`src/rtl/stream_map_addk_pkg.sv`:
```
// Shared definitions for the valid/ready stream blocks: mode encodings,
// reset constant and the default element width.
package stream_map_addk_pkg;

  // Default element width, matching intN (int8 for the stock build)
  localparam int N_DEF = 8;

  // Reset constant; with MODE_WRAP this reproduces the original map-add1 block
  localparam int K_RST = 1;

  typedef enum logic [1:0] {
    MODE_WRAP = 2'b00,
    MODE_USAT = 2'b01,
    MODE_SSAT = 2'b10,
    MODE_RSVD = 2'b11
  } mode_e;

endpackage

```
`src/rtl/stream_fifo.sv`:
```
// Parametrised W x DEPTH synchronous FIFO with push/pop/full/empty.
// Pointers carry one extra wrap bit so full and empty are unambiguous.
module stream_fifo #(
  parameter int W     = 8,
  parameter int DEPTH = 4
) (
  input  logic         clk,
  input  logic         nrst,
  input  logic         push,
  input  logic [W-1:0] wr_data,
  input  logic         pop,
  output logic [W-1:0] rd_data,
  output logic         full,
  output logic         empty
);

  localparam int AW = $clog2(DEPTH);

  logic [AW:0]  wr_ptr_q, wr_ptr_d;
  logic [AW:0]  rd_ptr_q, rd_ptr_d;
  logic [W-1:0] mem_q [DEPTH];
  logic         push_ok;
  logic         pop_ok;

  always_comb begin
    full     = (wr_ptr_q[AW-1:0] == rd_ptr_q[AW-1:0]) && (wr_ptr_q[AW] != rd_ptr_q[AW]);
    empty    = (wr_ptr_q == rd_ptr_q);
    push_ok  = push && !full;
    pop_ok   = pop && !empty;
    wr_ptr_d = wr_ptr_q;
    rd_ptr_d = rd_ptr_q;
    if (push_ok) wr_ptr_d = wr_ptr_q + (AW+1)'(1);
    if (pop_ok)  rd_ptr_d = rd_ptr_q + (AW+1)'(1);
  end

  always_ff @(posedge clk or negedge nrst) begin
    if (!nrst) begin
      wr_ptr_q <= '0;
      rd_ptr_q <= '0;
    end else begin
      wr_ptr_q <= wr_ptr_d;
      rd_ptr_q <= rd_ptr_d;
    end
  end

  // Storage is not reset: the pointers alone decide what is visible
  always_ff @(posedge clk) begin
    if (push_ok) mem_q[wr_ptr_q[AW-1:0]] <= wr_data;
  end

  assign rd_data = mem_q[rd_ptr_q[AW-1:0]];

endmodule

```
`src/rtl/stream_map_addk.sv`:
```
// Stream block adding a configurable constant K to each element (wrap,
// unsigned or signed saturation), buffered through a FIFO, with an output counter.
module stream_map_addk
  import stream_map_addk_pkg::*;
#(
  parameter int N       = N_DEF,
  parameter int DEPTH   = 4,
  parameter int COUNT_W = 16
) (
  input  logic               clk,
  input  logic               nrst,
  input  logic               in_valid,
  output logic               in_ready,
  input  logic [N-1:0]       in_data,
  output logic               out_valid,
  input  logic               out_ready,
  output logic [N-1:0]       out_data,
  input  logic               cfg_load,
  input  logic [N-1:0]       cfg_k,
  input  logic [1:0]         cfg_mode,
  output logic               cfg_err,
  output logic [COUNT_W-1:0] count
);

  function automatic logic [N-1:0] sat_unsigned(input logic [N:0] usum);
    sat_unsigned = usum[N] ? {N{1'b1}} : usum[N-1:0];
  endfunction

  // Overflow only when both operands share a sign that the result lacks
  function automatic logic [N-1:0] sat_signed(input logic [N-1:0] x, input logic [N-1:0] k);
    logic signed [N-1:0] sx;
    logic signed [N-1:0] sk;
    logic signed [N-1:0] ssum;
    sx   = x;
    sk   = k;
    ssum = sx + sk;
    if ((sx[N-1] == sk[N-1]) && (ssum[N-1] != sx[N-1]))
      sat_signed = sx[N-1] ? {1'b1, {(N-1){1'b0}}} : {1'b0, {(N-1){1'b1}}};
    else
      sat_signed = ssum;
  endfunction

  function automatic logic [N-1:0] map_addk(input logic [N-1:0] x, input logic [N-1:0] k,
                                            input mode_e m);
    logic [N:0] usum;
    usum = {1'b0, x} + {1'b0, k};
    case (m)
      MODE_USAT: map_addk = sat_unsigned(usum);
      MODE_SSAT: map_addk = sat_signed(x, k);
      default:   map_addk = usum[N-1:0];
    endcase
  endfunction

  logic [N-1:0]       k_q, k_d;
  mode_e              mode_q, mode_d;
  logic               cfg_err_q, cfg_err_d;
  logic [COUNT_W-1:0] count_q, count_d;
  logic               rdy_q, rdy_d;

  logic               full, empty;
  logic [N-1:0]       rd_data;
  logic [N-1:0]       f_val;
  logic               push, pop, cfg_ok;

  always_comb begin
    in_ready  = rdy_q && !full;
    out_valid = !empty;
    out_data  = empty ? '0 : rd_data;
    push      = in_valid && in_ready;
    pop       = out_valid && out_ready;
    f_val     = map_addk(in_data, k_q, mode_q);

    // A push in the same cycle always beats a configuration load
    cfg_ok    = cfg_load && empty && !push;
    k_d       = k_q;
    mode_d    = mode_q;
    if (cfg_ok) begin
      k_d    = cfg_k;
      mode_d = mode_e'(cfg_mode);
    end
    cfg_err_d = cfg_load && !cfg_ok;

    count_d   = count_q;
    if (pop) count_d = count_q + COUNT_W'(1);
    rdy_d     = 1'b1;
  end

  always_ff @(posedge clk or negedge nrst) begin
    if (!nrst) begin
      k_q       <= N'(K_RST);
      mode_q    <= MODE_WRAP;
      cfg_err_q <= 1'b0;
      count_q   <= '0;
      rdy_q     <= 1'b0;
    end else begin
      k_q       <= k_d;
      mode_q    <= mode_d;
      cfg_err_q <= cfg_err_d;
      count_q   <= count_d;
      rdy_q     <= rdy_d;
    end
  end

  assign cfg_err = cfg_err_q;
  assign count   = count_q;

  stream_fifo #(
    .W     (N),
    .DEPTH (DEPTH)
  ) u_fifo (
    .clk     (clk),
    .nrst    (nrst),
    .push    (push),
    .wr_data (f_val),
    .pop     (pop),
    .rd_data (rd_data),
    .full    (full),
    .empty   (empty)
  );

endmodule
```
`config.mk`:
```
export PLATFORM = ihp-sg13g2
export DESIGN_NAME = stream_map_addk
export DESIGN_NICKNAME = d
export VERILOG_FILES = /design/src/rtl/stream_map_addk_pkg.sv /design/src/rtl/stream_fifo.sv /design/src/rtl/stream_map_addk.sv
export SDC_FILE = /design/constraint.sdc
export NUM_CORES = 1
export LEC_CHECK = 0
export ABC_AREA = 1
export BUFFER_PORTS_ARGS = -buffer_cell sg13g2_buf_2
export CAP_MARGIN = 20
export CELL_PAD_IN_SITES_DETAIL_PLACEMENT = 0
export CELL_PAD_IN_SITES_GLOBAL_PLACEMENT = 2
export CORE_MARGIN = 20
export CORE_UTILIZATION = 40
export CTS_CLUSTER_SIZE = 7
export DETAILED_ROUTE_END_ITERATION = 8
export HOLD_SLACK_MARGIN = 0.15
export PLACE_DENSITY_LB_ADDON = 0.25
export SETUP_SLACK_MARGIN = 0.15
export SLEW_MARGIN = 20
export SYNTH_ARGS = -nofsm -noshare
export SYNTH_HDL_FRONTEND = slang
export SYNTH_SLANG_ARGS = --single-unit
```
`constraint.sdc`:
```
create_clock -name clk -period 3.1 [get_ports clk]
set_input_delay 0.62 -clock clk [delete_from_list [all_inputs] [get_ports clk]]
set_output_delay 0.62 -clock clk [all_outputs]
set_load 0.01 [all_outputs]
```
==> flow_summary_export.csv, run 1 <==
group,metric,value,unit
outcome,status,"finished with violations",
outcome,violations,"fanout limit",
timing,slew_violations,0,
critical_path,critPathRequiredTime,2.48,ns
cells_and_area,drive_above_1_share,0.1847,
place,io_buffers,49,
place,hpwlAfterDp,7.877,mm
power_and_ir_drop,switching_share,0.2819,
die,rows,31,
synthesis,synth.distinct_cells,27,
drt,first_iter_violations,52,
cells_and_area,insertedDiodeCount,0,
cells_and_area,final_util,0.5037,
critical_path,crit_chain,"buf_1, buf_1, buf_1, o21ai_1, a21oi_1, a221oi_1, nor2_1, buf_2",
die,die_x,162.3,µm
die,core_region_area,14290,µm²
critical_path,cp_max_fo,8,
die,nWellTaps,0,
global_routing,first_global_vias,2807,
critical_path,worst_path_most_repeated_cell,"buf_1",
clocking,clock-sinks,66,
cells_and_area,final_common_cell,"nand2_1",
synthesis,synth-seq-cells,66,
clocking,ctsResizeCount,0,
power_and_ir_drop,comb_power_share,0.297,
critical_path,crit_family,"buffers and inverters",
timing,final.min_clock_period,2.151,ns
timing,slew_headroom,0.8349,
clocking,cts_buffer_depth,2,
drt,first_pass_iters,4,
worst_hold_path,hold_path_depth,1,
clocking,cts_setup_buffers,0,
drt,route.detailed.vias_per_inst,5.155,
critical_path,crit_type,"register to output port",
clocking,htreeDepth,4,
critical_path,start_kind,"register",
place,place_congestion,0.5066,
power_and_ir_drop,internal-power,2467,µW
power_and_ir_drop,power.leakage,0.4781,µW
clocking,cts_tree,"built",
timing,setup_viol,0,
power_and_ir_drop,clockPowerShare,0.190,
timing,fin_crit_sh,0.6939,
timing,grt_setup_unrepaired,"false",
critical_path,cp.depth,8,
clocking,cts_buffers,17,
die,boundaryPins,50,
power_and_ir_drop,seqPwrFrac,0.513,
synthesis,synthCells,375,
timing,setup_tns,0,ns
critical_path,slowest_delay,0.23,ns
timing,worstMarginPinSlew,0.4139,ns
drt,wl,10.55,mm
critical_path,crit_buf_inv,4,
critical_path,cp_slowest_cell,"dfrbpq_1",
clocking,clock_latency,0.33,ns
power_and_ir_drop,cellPowerDensity,477.5,nW/µm²
worst_hold_path,worst_hold_startpoint,"count[15]",
timing,fin_skew,0.003350,ns
critical_path,r2r_cells,18,
drt,drc,0,
clocking,cts_root_buf,"buf_4",
critical_path,cp-end-kind,"output port",
synthesis,synthesis.area,5978,µm²
global_routing,antenna_found_initial,0,
power_and_ir_drop,irDropWorstVdd,6.860,mV
critical_path,crit_arrival,1.53,ns
die,die_area,26330,µm²
drt,num_vias,2567,
worst_hold_path,min-delay-path-class,"register to register",
synthesis,yosysWarnings,1,
clocking,clk_pin_slew,0.03,ns
timing,finalHoldViolations,0,
global_routing,grt_pass1_wl,16.80,mm
die,initial_core_util,0.4185,
cells_and_area,mostFrequentLayoutCells,"116 x nand2_1, 66 x dfrbpq_1, 49 x buf_2",
timing,fmax,0.4649,GHz
timing,drv_fanout,1,
die,die_h,162.3,µm
global_routing,grt_usage,0.05792,
global_routing,grt_overflow,0,
synthesis,seq_area_frac_synth,0.5408,
cells_and_area,nFillCells,851,
critical_path,r2r-start,"k_q[0]",
cells_and_area,nets,509,
job,maxCapViolCount,0,
clocking,hold_buffers,0,
power_and_ir_drop,p_sw,968.4,µW
critical_path,crit_start,"u_fifo.rd_ptr_q[0]",
synthesis,syn_area_per_cell,15.94,µm²
global_routing,grt_max_degree,17,
drt,wire_per_inst,21.19,µm
drt,ant_nets,0,
cells_and_area,area_growth,20.36,%
cells by family after synthesis:
family,share of synthesized area
xor+xnor,0.06555
mux,0.02428
buf+inv,0.04219
compound gates,0.05432
simple gates,0.2716
flops,0.5408
other cells,0.001214
worst paths after layout:
path                       slack, ns                 end
max                             0.95         out_data[5]
min                             0.28           count[15]
max reg2reg                     1.45  u_fifo.mem_q[3][1]
min reg2reg                     0.28           count[15]
max in group asynchronous       2.06  u_fifo.rd_ptr_q[1]
min in group asynchronous       0.51            count[4]
layer usage:
layer / part of all wire / vias up / wire [µm] / track usage
Metal5: 0 / - / 0 / 0
Metal4: 0.010 / 0 / 108 / 0
Metal3: 0.48 / 14 / 5027 / 0.09898
Metal2: 0.51 / 1105 / 5416 / 0.1370
Metal1: - / 1448 / - / -
synth_stat cells, drive strengths merged:
cell    instances  area share
nor2b           4      0.0061
dfrbpq         66        0.54
o21ai          11       0.017
nor2           27       0.035
mux2            8       0.024
and2            2      0.0030
nand4           1      0.0018
nand2         129        0.16
tiehi           1      0.0012
a21oi          12       0.018
inv            36       0.035
buf             5      0.0073
and3            1      0.0021
or2             4      0.0073
nand3          25       0.038
nand3b          2      0.0042
xor2            7       0.017
xnor2          20       0.049
nand2b          2      0.0030
nor4            1      0.0018
nor3            3      0.0046
a221oi          8       0.019
registers in the layout, summed over array words and instances, names as in the netlist:
register	count
u_fifo.mem_q	32
count	16
k_q	8
u_fifo.rd_ptr_q	3
u_fifo.wr_ptr_q	3
mode_q	2
cfg_err	1
rdy_q	1
metrics by stage:
step	instances	total power [µW]	setup WS, ns	instance area, µm²	hold slack, ns
6_report	498	3436	0.9489	7196	0.2786
5_1_grt	498	3666	0.7927	7196	0.3036
4_1_cts	498	3487	0.9248	7196	0.2856
3_5_place_dp	467	2822	0.9840	6728	0.2765
3_3_place_gp	467	2805	1.022	6728	0.2697
2_1_floorplan	407	2448	1.353	6211	0.2684
power groups by stage:
stage / Clock, µW / Sequential (µW) / Combinational [µW]
after global placement: 0 / 1770 / 1030
after global routing: 709 / 1790 / 1170
after detailed placement: 0 / 1780 / 1040
after CTS: 669 / 1770 / 1050
final: 653 / 1760 / 1020
after floorplan: 0 / 1750 / 696
cell type report:
class	count	area (µm²)	area share
repair buffers	65	560.7	0.07791
inverters	36	208.7	0.02900
tie cells	33	239.5	0.03328
clock inverters	14	76.20	0.01059
flip-flops and latches	66	3233	0.4493
multi-input cells	267	2486	0.3454
clock buffers	17	391.9	0.05446
Power figures use the tool's default switching activity.
==> run 2: changes to the inputs <==
CORE_UTILIZATION = 38   (was 40)
clock period = 2.02 ns   (was 3.1 ns; I/O delays follow)
==> flow_summary_export.csv, run 2 (same netlist as run 1, synthesis figures left out) <==
group,metric,value,unit
cells_and_area,nFillCells,951,
drt,num_vias,2569,
critical_path,crit_type,"register to output port",
power_and_ir_drop,p_sw,1515,µW
timing,fin_ws,0.2619,ns
global_routing,antenna_found_initial,0,
cells_and_area,insertedDiodeCount,0,
drt,first_iter_violations,107,
timing,slew_headroom,0.9017,
cells_and_area,mostFrequentLayoutCells,"116 x nand2_1, 65 x dfrbpq_1, 52 x buf_2",
power_and_ir_drop,cellPowerDensity,736.4,nW/µm²
cells_and_area,final_common_cell,"nand2_1",
critical_path,cp_slowest_cell,"dfrbpq_2",
critical_path,crit_family,"buffers and inverters",
job,maxCapViolCount,0,
place,post-place-ws,0.1593,ns
place,io_buffers,49,
global_routing,grt_overflow,0,
timing,finalHoldViolations,0,
power_and_ir_drop,seqPwrFrac,0.510,
outcome,violations,"fanout limit",
die,boundaryPins,50,
power_and_ir_drop,power.total,5323,µW
timing,setup_viol,0,
clocking,cts_tree,"built",
die,die_area,27370,µm²
timing,grt_setup_unrepaired,"false",
drt,ant_nets,0,
cells_and_area,largest_register_ffs,32,
worst_hold_path,worst_hold_startpoint,"cfg_k[0]",
power_and_ir_drop,internal-power,3807,µW
cells_and_area,area_growth,20.91,%
cells_and_area,nets,511,
timing,hold_ws,0.2161,ns
critical_path,crit_chain,"buf_4, buf_2, buf_1, o21ai_1, a21oi_1, a221oi_1, nor2_1, buf_2",
critical_path,r2r_slack,0.41,ns
global_routing,grt_pass1_wl,17.32,mm
timing,fin_skew,0.004155,ns
critical_path,crit_arrival,1.35,ns
critical_path,cp_max_fo,8,
drt,first_pass_iters,4,
die,die_x,165.4,µm
power_and_ir_drop,power.leakage,0.5169,µW
timing,final.min_clock_period,1.758,ns
clocking,hold_buffers,0,
power_and_ir_drop,comb_power_share,0.301,
die,initial_core_util,0.3960,
clocking,cts_buffer_depth,2,
critical_path,worst_path_most_repeated_cell,"buf_2",
drt,route.detailed.vias_per_inst,5.138,
die,nWellTaps,0,
timing,worstMarginPinSlew,0.2465,ns
die,core_region_area,15100,µm²
drt,wire_per_inst,21.58,µm
power_and_ir_drop,irDropWorstVdd,9.145,mV
clocking,cts_root_buf,"buf_4",
worst_hold_path,min-delay-path-class,"input pin to register",
cells_and_area,stdcell_count,500,
worst_hold_path,hold_path_depth,2,
timing,slew_violations,0,
drt,drc,0,
cells_and_area,drive_above_1_share,0.1960,
global_routing,grt_max_degree,17,
die,rows,32,
place,hpwlAfterDp,8.054,mm
timing,fmax,0.5688,GHz
critical_path,r2r_cells,17,
clocking,cts_buffers,17,
worst_hold_path,worst_hold_path.endpoint,"k_q[0]",
power_and_ir_drop,switching_share,0.2846,
drt,wl,10.79,mm
critical_path,r2r-start,"k_q[0]",
critical_path,rr_endpoint,"u_fifo.mem_q[1][5]",
timing,setup_tns,0,ns
timing,drv_fanout,1,
clocking,htreeDepth,4,
critical_path,cp-end-kind,"output port",
place,place_congestion,0.5251,
power_and_ir_drop,clockPowerShare,0.189,
clocking,clk_pin_slew,0.03,ns
critical_path,slowest_delay,0.22,ns
outcome,status,"finished with violations",
critical_path,critPathRequiredTime,1.62,ns
global_routing,grt_usage,0.05740,
critical_path,start_kind,"register",
critical_path,crit_buf_inv,4,
clocking,clock-sinks,66,
clocking,clock_latency,0.33,ns
place,dpl.cell_count,468,
global_routing,first_global_vias,2870,
die,die_h,165.4,µm
timing,fin_crit_sh,0.8704,
## run 2: changes by cell type in the layout (fill, tap and decap cells not counted), sizes merged
cell | before | now
buf | 82 | 84
## run 2: through the flow
step	utilization	instance area (µm²)
floorplan	-	6211
global route	0.4788	7229
finish	0.4788	7229
global placement	0.4463	6737
detailed placement	0.4463	6737
CTS	0.4779	7214
## run 2: how the worst max path moves through the flow
stage                  startpoint            endpoint  slack (ns)  depth (start not counted)
3_3_place_gp           in_data[1]  u_fifo.mem_q[3][1]        0.20                         18
3_5_place_dp           in_data[1]  u_fifo.mem_q[0][3]        0.16                         17
4_1_cts        u_fifo.rd_ptr_q[0]         out_data[6]        0.16                          8
5_1_grt        u_fifo.rd_ptr_q[0]         out_data[6]        0.15                          8
2_1_floorplan          in_data[1]  u_fifo.mem_q[0][0]        0.49                         16
6_report       u_fifo.rd_ptr_q[0]         out_data[6]        0.26                          8
## run 2: worst register-to-register path: stages, from the launching register on
cell and delay, ns:
dfrbpq_1 0.22, inv_4 0.04, nand2_2 0.05, o21ai_1 0.08, nand2_2 0.05, nand2_2 0.05
nand2_2 0.04, nand2_2 0.05, nand2_2 0.04, nand2_2 0.05, nand2_2 0.05, nand2_2 0.05
nand2_2 0.05, nand3_1 0.22, nand3_1 0.09, nand3_1 0.22, nand2_1 0.08, nand2_1 0.05
## run 2: per-layer routing
metal   global-route usage  wire (µm)  vias up  share of wire
Metal1                   -          -     1454              -
Metal2              0.1301       5513     1104           0.51
Metal3              0.1022       5180       11           0.48
Metal4                   0         95        0         0.0088
Metal5                   0          0        -              0
## run 2: repair_timing
action | 4_1_cts | 5_1_grt
setup buffers | 0 | 1
pin swaps | 0 | 1
resized for setup | 4 | 2
endpoints found under the hold margin | 0 | 0
endpoints found under the setup margin | 8 | 8
## run 2: area by class of cell
cell class | instances | area (µm²) | area share
clock buffers | 17 | 391.9 | 0.05422
clock inverters | 14 | 76.20 | 0.01054
inverters | 36 | 208.7 | 0.02887
multi-input cells | 267 | 2489 | 0.3444
flip-flops and latches | 66 | 3235 | 0.4475
tie cells | 33 | 239.5 | 0.03313
repair buffers | 67 | 587.9 | 0.08133
## run 2: power by group through the flow
stage / Sequential [µW] / Clock, µW / Combinational, µW
finish: 2710 / 1010 / 1600
global route: 2760 / 1090 / 1840
CTS: 2720 / 1030 / 1640
detailed placement: 2730 / 0 / 1620
global placement: 2720 / 0 / 1610
floorplan: 2690 / 0 / 1070
